--- src/rtl/pipe_pkg.sv ---
// Shared definitions for the elastic pipeline stage: occupancy states,
// control-bundle bit map and a helper that derives state from the valid bits.
package pipe_pkg;

    typedef enum logic [1:0] {
        ST_EMPTY = 2'd0,
        ST_ONE   = 2'd1,
        ST_FULL  = 2'd2
    } state_e;

    localparam int CTRL_MEM_WEN = 0;
    localparam int CTRL_WB_SEL  = 1;
    localparam int CTRL_REG_WB  = 2;
    localparam int CTRL_AUIPC   = 3;

    localparam int                    CTRL_W_DEFAULT = 4;
    localparam logic [CTRL_W_DEFAULT-1:0] CTRL_ZERO  = '0;

    // The skid slot is only ever filled behind a valid main slot.
    function automatic state_e slotState(input logic mainValid, input logic skidValid);
        if (skidValid) begin
            return ST_FULL;
        end else if (mainValid) begin
            return ST_ONE;
        end else begin
            return ST_EMPTY;
        end
    endfunction

endpackage

--- src/rtl/pipe_slot_reg.sv ---
// One holding slot: a valid bit plus payload register. Clear wins over load;
// clear drops only the valid bit, the payload keeps its last value.
module pipe_slot_reg #(
    parameter int W = 8
) (
    input  logic         clk,
    input  logic         reset,
    input  logic         load_i,
    input  logic         clear_i,
    input  logic [W-1:0] data_i,
    output logic         valid_o,
    output logic [W-1:0] data_o
);

    logic         valid_q, valid_d;
    logic [W-1:0] data_q, data_d;

    always_comb begin
        valid_d = valid_q;
        data_d  = data_q;
        if (clear_i) begin
            valid_d = 1'b0;
        end else if (load_i) begin
            valid_d = 1'b1;
            data_d  = data_i;
        end
    end

    always_ff @(posedge clk) begin
        if (reset) begin
            valid_q <= 1'b0;
            data_q  <= '0;
        end else begin
            valid_q <= valid_d;
            data_q  <= data_d;
        end
    end

    assign valid_o = valid_q;
    assign data_o  = data_q;

endmodule

--- src/rtl/pipe_stage_skid.sv ---
// Elastic inter-stage register: main slot plus one skid slot so in_ready can be
// registered, with flush, bubble gating of rd/ctrl and a saturating stall counter.
module pipe_stage_skid
    import pipe_pkg::*;
#(
    parameter int DATA_W               = 32,
    parameter int NUM_DATA             = 2,
    parameter int RD_W                 = 5,
    parameter int CTRL_W               = 4,
    parameter int CNT_W                = 16,
    parameter bit CLEAR_DATA_ON_BUBBLE = 1'b0
) (
    input  logic                       clk,
    input  logic                       reset,
    input  logic                       flush,
    input  logic                       in_valid,
    output logic                       in_ready,
    input  logic [NUM_DATA*DATA_W-1:0] in_data,
    input  logic [RD_W-1:0]            in_rd,
    input  logic [CTRL_W-1:0]          in_ctrl,
    output logic                       out_valid,
    input  logic                       out_ready,
    output logic [NUM_DATA*DATA_W-1:0] out_data,
    output logic [RD_W-1:0]            out_rd,
    output logic [CTRL_W-1:0]          out_ctrl,
    output logic [CNT_W-1:0]           stall_cnt,
    input  logic                       stall_cnt_clr
);

    localparam int DW = NUM_DATA * DATA_W;
    localparam int PW = CTRL_W + RD_W + DW;

    logic          mainValid, skidValid;
    logic [PW-1:0] mainPayload, skidPayload, inPayload, mainSrc;
    logic          mainLoad, mainClear, skidLoad, skidClear;
    logic          inFire, outFire;
    state_e        state;
    logic [CNT_W-1:0] stallCnt_q, stallCnt_d;

    assign inPayload = {in_ctrl, in_rd, in_data};
    assign state     = slotState(mainValid, skidValid);
    assign in_ready  = ~skidValid;
    assign inFire    = in_valid & in_ready;
    assign outFire   = mainValid & out_ready;

    // Flush overrides every load so an input arriving with it is discarded.
    always_comb begin
        mainLoad  = 1'b0;
        mainClear = 1'b0;
        skidLoad  = 1'b0;
        skidClear = 1'b0;
        mainSrc   = inPayload;
        case (state)
            ST_EMPTY: mainLoad = inFire;
            ST_ONE: begin
                if (inFire && outFire) begin
                    mainLoad = 1'b1;
                end else if (inFire) begin
                    skidLoad = 1'b1;
                end else if (outFire) begin
                    mainClear = 1'b1;
                end
            end
            ST_FULL: begin
                if (outFire) begin
                    mainLoad  = 1'b1;
                    mainSrc   = skidPayload;
                    skidClear = 1'b1;
                end
            end
            default: ;
        endcase
        if (flush) begin
            mainLoad  = 1'b0;
            skidLoad  = 1'b0;
            mainClear = 1'b1;
            skidClear = 1'b1;
        end
    end

    pipe_slot_reg #(.W(PW)) u_main (
        .clk     (clk),
        .reset   (reset),
        .load_i  (mainLoad),
        .clear_i (mainClear),
        .data_i  (mainSrc),
        .valid_o (mainValid),
        .data_o  (mainPayload)
    );

    pipe_slot_reg #(.W(PW)) u_skid (
        .clk     (clk),
        .reset   (reset),
        .load_i  (skidLoad),
        .clear_i (skidClear),
        .data_i  (inPayload),
        .valid_o (skidValid),
        .data_o  (skidPayload)
    );

    always_comb begin
        stallCnt_d = stallCnt_q;
        if (stall_cnt_clr) begin
            stallCnt_d = '0;
        end else if (mainValid && !out_ready && !(&stallCnt_q)) begin
            stallCnt_d = stallCnt_q + 1'b1;
        end
    end

    always_ff @(posedge clk) begin
        if (reset) begin
            stallCnt_q <= '0;
        end else begin
            stallCnt_q <= stallCnt_d;
        end
    end

    assign stall_cnt = stallCnt_q;
    assign out_valid = mainValid;
    assign out_ctrl  = mainPayload[PW-1 -: CTRL_W] & {CTRL_W{mainValid}};
    assign out_rd    = mainPayload[DW +: RD_W] & {RD_W{mainValid}};

    generate
        if (CLEAR_DATA_ON_BUBBLE) begin : g_clearData
            assign out_data = mainPayload[DW-1:0] & {DW{mainValid}};
        end else begin : g_holdData
            assign out_data = mainPayload[DW-1:0];
        end
    endgenerate

    assert property (@(posedge clk) disable iff (reset) !(skidValid && !mainValid));

endmodule

--- config.mk ---
export PLATFORM = ihp-sg13g2
export DESIGN_NAME = pipe_stage_skid
export DESIGN_NICKNAME = d
export VERILOG_FILES = /design/src/rtl/pipe_pkg.sv /design/src/rtl/pipe_slot_reg.sv /design/src/rtl/pipe_stage_skid.sv
export SDC_FILE = /design/constraint.sdc
export NUM_CORES = 1
export LEC_CHECK = 0
export BUFFER_PORTS_ARGS = -buffer_cell sg13g2_buf_2
export CAP_MARGIN = 10
export CORE_UTILIZATION = 40
export CTS_BUF_LIST = sg13g2_buf_8
export DETAILED_ROUTE_END_ITERATION = 8
export MAX_ROUTING_LAYER = Metal4
export PLACE_DENSITY_LB_ADDON = 0.12
export SETUP_SLACK_MARGIN = 0.3
export SLEW_MARGIN = 0
export SYNTH_ARGS = -nofsm -noshare
export SYNTH_HDL_FRONTEND = slang
export SYNTH_SLANG_ARGS = --single-unit
--- constraint.sdc ---
create_clock -name clk -period 2.3 [get_ports clk]
set_input_delay 0.23 -clock clk [delete_from_list [all_inputs] [get_ports clk]]
set_output_delay 0.23 -clock clk [all_outputs]
set_load 0.02 [all_outputs]
Yosys cells after proc, flatten, opt, wreduce, memory -nomap -nowiden
Index checks and enable logic that the tools add are counted.
{"block": "word_totals", "ff_bits": 164, "in_bits": 79}
{"block": "classes", "reduce_logical": 12, "n_mux": 18, "eq_ne": 2, "n_addsub": 1, "bitwise_logic": 7}
{"operator": "73-bit two-way mux", "count": 2}
{"operator": "16-bit by 1-bit adder with 16-bit output (second input constant)", "count": 1}
{"operator": "16-bit AND reduction", "count": 1}
{"operator": "1-bit two-way mux", "count": 14}
{"operator": "2-bit OR reduction", "count": 3}
{"operator": "5-bit AND", "count": 1}
{"operator": "4-bit AND", "count": 1}
{"operator": "2-bit AND reduction", "count": 2}
{"operator": "1-bit logical AND", "count": 3}
{"operator": "1-bit NOT", "count": 3}
{"operator": "1-bit one-hot mux with 3 select lines", "count": 1}
{"operator": "1-bit AND", "count": 2}
{"operator": "2-bit by 1-bit == test with 1-bit output (second input constant)", "count": 1}
{"operator": "2-bit == test (second input constant)", "count": 1}
{"operator": "1-bit logical NOT", "count": 2}
{"operator": "2-bit logical NOT", "count": 1}
{"operator": "2-bit two-way mux", "count": 1}

Logic depth before layout (Yosys ltp)
Gate-level depths: netlist of run 1.
{"block": "logic_depth", "ltp_word": 8, "depth_mapped": 7, "mapped_depth_nobuf": 4}

Hierarchy
Synthesis of run 1 repeated with hierarchy kept, for this count alone.
{"block": "hier_totals", "cells_unflattened": 855, "hier_area_um2": 17135.1}
{"module": "pipe_slot_reg", "cells_per_inst": 322, "n_inst": 2, "seq_area_each_um2": 3625.2, "area_each_um2": 6940.1}
{"module": "pipe_stage_skid", "cells_per_inst": 211, "n_inst": 1, "seq_area_each_um2": 783.8, "area_each_um2": 3255.0}

Worst setup path before layout of run 1
No wires, ideal clock.
{"block": "synth_timing", "kind": "reg-to-reg", "start": "register stallCnt_q[4] (netlist: stall_cnt[4])", "end": "register stallCnt_q[9] (netlist: stall_cnt[9])", "path_stages_with_launch": 5, "t_arrival_ns": 1.015, "path_buffers": 0, "setup_slack_ns": 1.163, "setup_ns": 0.122, "required_ns": 2.178, "period_less_slack_ns": 1.137, "path_cell_list": "dfrbpq_1 > nand4_1 > nor3_2 > and3_1 > mux2_1"}
{"block": "synth_via", "elab_chain_cells": 3, "elab_cells_between_ends": 4, "cone_classes": "1 x add/sub; 3 x reduce/logical"}
{"item": "start: declaration", "line": "pipe_stage_skid.sv:38", "source": "logic [CNT_W-1:0] stallCnt_q, stallCnt_d;"}
{"item": "start signal: assignment", "line": "pipe_stage_skid.sv:114", "source": "stallCnt_q <= stallCnt_d;"}
{"item": "branches (longest 3 deep; another with 16-bit by 1-bit adder with 16-bit output)"}
Parallel ways; which one is timed is not known.
A chain may end at the register's enable or synchronous reset.

Worst setup path in the final report of run 1
{"block": "layout_timing", "start": "register u_main.valid_q (netlist: u_main.valid_o)", "end": "register u_main.data_q[52] (netlist: u_main.data_o[52])"}
{"block": "layout_via", "elab_chain_cells": 8, "elab_cells_between_ends": 19, "cone_classes": "2 x eq/ne; 12 x mux; 2 x bitwise; 3 x reduce/logical"}
{"item": "start: declaration", "line": "pipe_slot_reg.sv:15", "source": "logic valid_q, valid_d;"}
{"item": "start signal: assignment", "line": "pipe_slot_reg.sv:34", "source": "valid_q <= valid_d;"}
{"item": "1-bit AND", "line": "pipe_stage_skid.sv:44", "source": "assign outFire = mainValid & out_ready;"}
{"item": "1-bit two-way mux", "line": "pipe_stage_skid.sv:60, pipe_stage_skid.sv:65"}
{"item": "1-bit two-way mux", "line": "pipe_stage_skid.sv:58", "source": "end else if (inFire) begin"}
{"item": "1-bit two-way mux", "line": "pipe_stage_skid.sv:56", "source": "if (inFire && outFire) begin"}
{"item": "1-bit two-way mux", "line": "pipe_stage_skid.sv:53", "source": "case (state)"}
{"item": "1-bit two-way mux", "line": "pipe_stage_skid.sv:73", "source": "if (flush) begin"}
{"item": "1-bit NOT (no source line)"}
{"item": "2-bit AND reduction (no source line)"}
{"item": "end signal: assignment", "line": "pipe_slot_reg.sv:35", "source": "data_q <= data_d;"}
{"item": "end: declaration", "line": "pipe_slot_reg.sv:16", "source": "logic [W-1:0] data_q, data_d;"}
Parallel ways exist; a longest one is shown, timed or not.

==> metrics.cfg, run 1 <==
[run_status]
status=complete, but fails checks
violations=max-fanout violations

[cells_and_area]
fill_cells=2159
drive_gt1_share_pct=17.9
final_area_sq_mm=0.0185
mostFrequentLayoutCell=buf_2
layout.nets=1340
antennaDiodeCount=0
layout_common_cells=175 x buf_2, 164 x dfrbpq_1, 164 x tiehi, 162 x nor2_1, 151 x nand2_1
area_growth_pct=24.4
fin_cells=1263

[timing]
setup_tns_ps=0
drv_slew=0
min_period_ps=1510
tightest_slew_ps=352
rsz0062_at_grt=no
finClkSkew_ps=6.48
max_slew_margin_pct=86.0
hold_viol=0
holdWs_ps=102
max_clock_freq_mhz=663
setup_violations=0
fin_crit_sh_pct=65.6
drv_fanout=1

[routing]
viasPerCell=5.24
dr.first_iter.drc_count=269
drc=0
dr.pass1.iters=4
via_count=6616
ant_nets=0
routedWlPerCell_um=23.7
wirelength_mm=30.0

[synth]
ys_warn_count=1
netlist_instances=912
synth-seq-cells=164
ys_types=25
yosys.area.top_type=dfrbpq_1
yosysSeqAreaShare_pct=54.1
syn_area_sq_mm=0.0149
netlist_top_cells_area=dfrbpq_1 54%, mux2_1 9.9%, nor2_1 7.9%
synth.top_cell.area_share_pct=54.1
avgSynthCellArea_sq_um=16.3

[clock_network]
postCtsSetupRepairBufs=0
ctsHoldBuffers=0
cts_root_buffer=buf_8
clock_sink_count=164
clk_path_buf_depth=3
clk_pin_slew_ps=30
clk_latency_ps=310
tritoncts=built
cts_buffers=49
cts_max_level=5
cts_resized=0

[global_route]
track_usage_pct=10.7
grt-ovfl-total=0
grt_pass1_vias=7128
grt_pass1_wl_mm=46.5
antenna_found_initial=0
grt_max_degree=17

[critical_path]
timing.critical_path.from=u_main.valid_o$_SDFFE_PP0P_
crit_chain=nand3_1, buf_2, buf_1, mux2_1, nor2_1, nor3_1
critPathMaxStageDelay_ps=350
reg2reg_from=u_main.valid_o$_SDFFE_PP0P_
crit_path_start_kind=register
required_ps=2460
cp_max_fo=8
worstPathArrival_ps=1670
critPathCaptureType=register
criticalPathCategory=register to register
cp_slowest_cell=nand3_1

[die]
ios=170
initial_core_util_pct=40.9
die_h_um=228
fp.dieW_um=228
rows=50
tap_cells=0
die-area_sq_mm=0.0519
core_sq_mm=0.0363

[power]
peakVddDrop_mv=5.39
p_per_area_mw_per_mm2=369
totalPowerFinal_mw=6.83
leakage_nw=1190

[place]
port_buffers=169
dp_cells=1210
gp_congestion=0.634
placed_area_sq_mm=0.0173
dpl.hpwl_mm=23.4

[run]
maxCapViolations=0

[min_path]
min_from=in_data[13]
hp-class=primary input to register

## synthesized netlist by cell type, drive strengths merged
cell / instances
a21oi: 86
nand3: 6
nand2b: 1
a21o: 1
or2: 2
nor2: 162
nand4: 7
or3: 2
inv: 3
and3: 4
o21ai: 5
tiehi: 1
and4: 4
nand3b: 1
and2: 20
mux2: 81
nor3: 76
nor4: 2
or4: 1
nand2: 151
dfrbpq: 164
buf: 128
nor2b: 4
## worst max-delay path, delay by kind of cell (launching register included)
family / cells / cell delay, ps
buffers and inverters: 2 / 450
flip-flops: 1 / 260
multiplexers: 1 / 180
AND/OR/NAND/NOR: 3 / 480
## cell families (layout without fill, tap and decap cells)
group	after synthesis	in the layout	synth area share (%)
AO/OA/AOI/OAI	92	92	5.64
AND/OR/NAND/NOR	443	443	23.7
other	1	164	0.0489
flip-flops	164	164	54.1
multiplexers	81	81	9.89
buffers and inverters	131	319	6.60
## area by class of cell
type,count,area [sq um],area share (%)
flip-flops and latches,164,8030,43.5
inverters,3,16.3,0.0883
tie cells,164,1190,6.44
repair buffers,263,2230,12.1
clock buffers,49,1160,6.25
multi-input cells,616,5840,31.6
clock inverters,4,21.8,0.118
## power by group
group | internal, mW | switching (mW)
Sequential | 3.98 | 0.0314
Combinational | 0.164 | 0.244
Clock | 1.56 | 0.846
## metal layers
metal   routed length [um]  GRT usage (%)  vias to the layer above
Metal5                   0              -                        -
Metal4                 261              0                        0
Metal3               13700           12.6                       54
Metal2               16000           18.8                     2943
Metal1                   -              -                     3619
## metrics by stage
| step | setup slack (ps) | utilization (%) |
|---|---|---|
| after global routing | 647 | 50.9 |
| after CTS | 756 | 50.9 |
| after detailed placement | 764 | 47.7 |
| after floorplan | 1160 | - |
| after global placement | 815 | 47.7 |
| final | 791 | 50.9 |
## flip-flops by register name (all words and copies together) (netlist names)
| register | flops |
|---|---|
| u_main.valid_o | 1 |
| u_skid.valid_o | 1 |
| u_skid.data_o | 73 |
| u_main.data_o | 73 |
| stall_cnt | 16 |
## final timing paths
kind,slack (ps),end,depth (start not counted)
worst max-delay path,790,u_main.data_o[52]$_SDFFE_PP0P_,6
worst min-delay path,100,u_skid.data_o[13]$_SDFFE_PP0P_,3
worst max register to register,790,u_main.data_o[52]$_SDFFE_PP0P_,6
worst min register to register,290,u_skid.data_o[51]$_SDFFE_PP0P_,2
Note: power is estimated with default switching activity, not from simulation.
==> run 2: changes to the inputs <==
==> constraint.sdc (replaced) <==
create_clock -name clk -period 1.2 [get_ports clk]
set_input_delay 0.12 -clock clk [delete_from_list [all_inputs] [get_ports clk]]
set_output_delay 0.12 -clock clk [all_outputs]
set_load 0.02 [all_outputs]
==> run 2 against run 1 <==
The run still ends with max-fanout violations unresolved. Clock power grew 94%. Combinational power grew to 2.9 times the previous value. Critical path depth grew 2. Flip-flop and latch count is the same. Hold slack lost 22 ps. Die area is the same. Global-route usage grew 0.83 points. Maximum frequency grew 37%. Critical endpoint is now u_main.data_o[16]$_SDFFE_PP0P_.
==> metrics.cfg, run 2 (synthesis gave the netlist of run 1 again) <==
[power]
leakage_nw=1020
p_per_area_mw_per_mm2=582
peakVddDrop_mv=7.19

[timing]
drv_slew=0
min_period_ps=1100
tightest_slew_ps=267
setup_violations=0
fin_crit_sh_pct=91.9
finClkSkew_ps=4.96
max_clock_freq_mhz=907
max_slew_margin_pct=89.3
drv_fanout=1
timing.final.ws_setup_ps=97.8
rsz0062_at_grt=yes
hold_viol=0

[global_route]
grt_max_degree=17
grt_pass1_vias=7740
grt-ovfl-total=0
antenna_found_initial=0
track_usage_pct=11.5
grt_pass1_wl_mm=50.5

[place]
post-place-ws_ps=-62.4
dp_cells=1224
port_buffers=169
gp_congestion=0.638
dpl.hpwl_mm=23.7
placed_area_sq_mm=0.0182

[critical_path]
required_ps=1370
cp_max_fo=7
worstPathArrival_ps=1270
crit_path_start_kind=register
reg2reg_depth=8
critPathCaptureType=register
criticalPathCategory=register to register

[run_status]
violations=max-fanout violations
status=complete, but fails checks

[routing]
dr.first_iter.drc_count=226
drc=0
wirelength_mm=32.9
routedWlPerCell_um=23.6
ant_nets=0
viasPerCell=5.03
dr.pass1.iters=4
via_count=7021

[die]
core_sq_mm=0.0363
rows=50
tap_cells=0
fp.dieW_um=228
ios=170
die-area_sq_mm=0.0519
die_h_um=228
initial_core_util_pct=40.9

[clock_network]
clock_sink_count=164
cts_root_buffer=buf_8
clk_latency_ps=300
tritoncts=built
cts_buffers=49
clk_pin_slew_ps=30
cts_max_level=5
clk_path_buf_depth=3

[cells_and_area]
layout.nets=1470
mostFrequentLayoutCell=buf_2
layout_common_cells=190 x buf_2, 164 x tiehi, 146 x dfrbpq_1, 140 x nand2_2, 89 x nor2_1
final_area_sq_mm=0.0233
antennaDiodeCount=0
fin_cells=1395
drive_gt1_share_pct=44.9
area_growth_pct=56.8
fill_cells=1802

[min_path]
hold_depth=3
hp-class=primary input to register

[run]
maxCapViolations=0

-- run 2: cell types whose count changed in the layout (fill, tap and decap cells not counted), moves of 34 or more --
cell / previous run / this run
nand2_1: 151 / 11
nand2_2: 0 / 140
dlygate4sd3_1: 0 / 73
nor2_1: 162 / 89
nor2_2: 0 / 73
a21oi_1: 86 / 17
a21oi_2: 0 / 69
buf_16: 0 / 37
buf_1: 87 / 53
-- run 2: stage by stage --
| stage | TNS [ps] | hold WS, ps | power, mW | util [%] |
|---|---|---|---|---|
| final | 0 | 80.0 | 13.6 | 64.2 |
| after global routing | 0 | 48.6 | 14.0 | 64.2 |
| after CTS | 0 | 45.4 | 13.6 | 61.8 |
| after detailed placement | -76.2 | 284 | 8.63 | 50.2 |
| after global placement | 0 | 281 | 8.63 | 50.1 |
| after floorplan | 0 | 219 | 8.36 | - |
-- run 2: final cells by class --
class	instances	area [sq um]	share of cell area (%)
clock buffers	49	1160	4.96
clock inverters	6	32.7	0.140
inverters	3	16.3	0.0701
multi-input cells	616	7050	30.3
flip-flops and latches	164	8070	34.6
tie cells	164	1190	5.11
repair buffers	393	5780	24.8
-- run 2: repair_timing --
action                                  CTS  global route
hold buffers                             73             0
endpoints found under the hold margin    73             0
gates resized for setup                 206           109
pin swaps                                55            49
setup buffers                            29            14
endpoints found under the setup margin  175           177
-- run 2: critical path, stage by stage (launching register included) --
cell	delay, ps
dfrbpq_2	200
nor2b_1	100
nor4_2	200
buf_8	140
buf_16	80
buf_16	60
buf_1	60
nor2_1	30
nor3_1	100
-- run 2: final timing paths --
kind / start / to / slack (ps)
setup reg to reg: u_skid.valid_o$_SDFFE_PP0P_ / u_main.data_o[16]$_SDFFE_PP0P_ / 100
setup / recovery: u_skid.valid_o$_SDFFE_PP0P_ / u_main.data_o[16]$_SDFFE_PP0P_ / 100
hold / removal: flush / u_main.valid_o$_SDFFE_PP0P_ / 80
hold reg to reg: u_skid.data_o[3]$_SDFFE_PP0P_ / u_skid.data_o[3]$_SDFFE_PP0P_ / 290
-- run 2: where the power goes --
group | internal, mW | total, mW | switching (mW)
logic | 0.602 | 1.19 | 0.584
clock network | 3.00 | 4.67 | 1.67
registers | 7.63 | 7.70 | 0.0663
-- run 2: layer usage --
| metal | GRT usage (%) | routed length, um | vias up |
|---|---|---|---|
| Metal1 | - | - | 3901 |
| Metal2 | 21.0 | 18600 | 3079 |
| Metal4 | 0.0253 | 287 | 0 |
| Metal3 | 13.0 | 14000 | 41 |
| Metal5 | - | 0 | - |
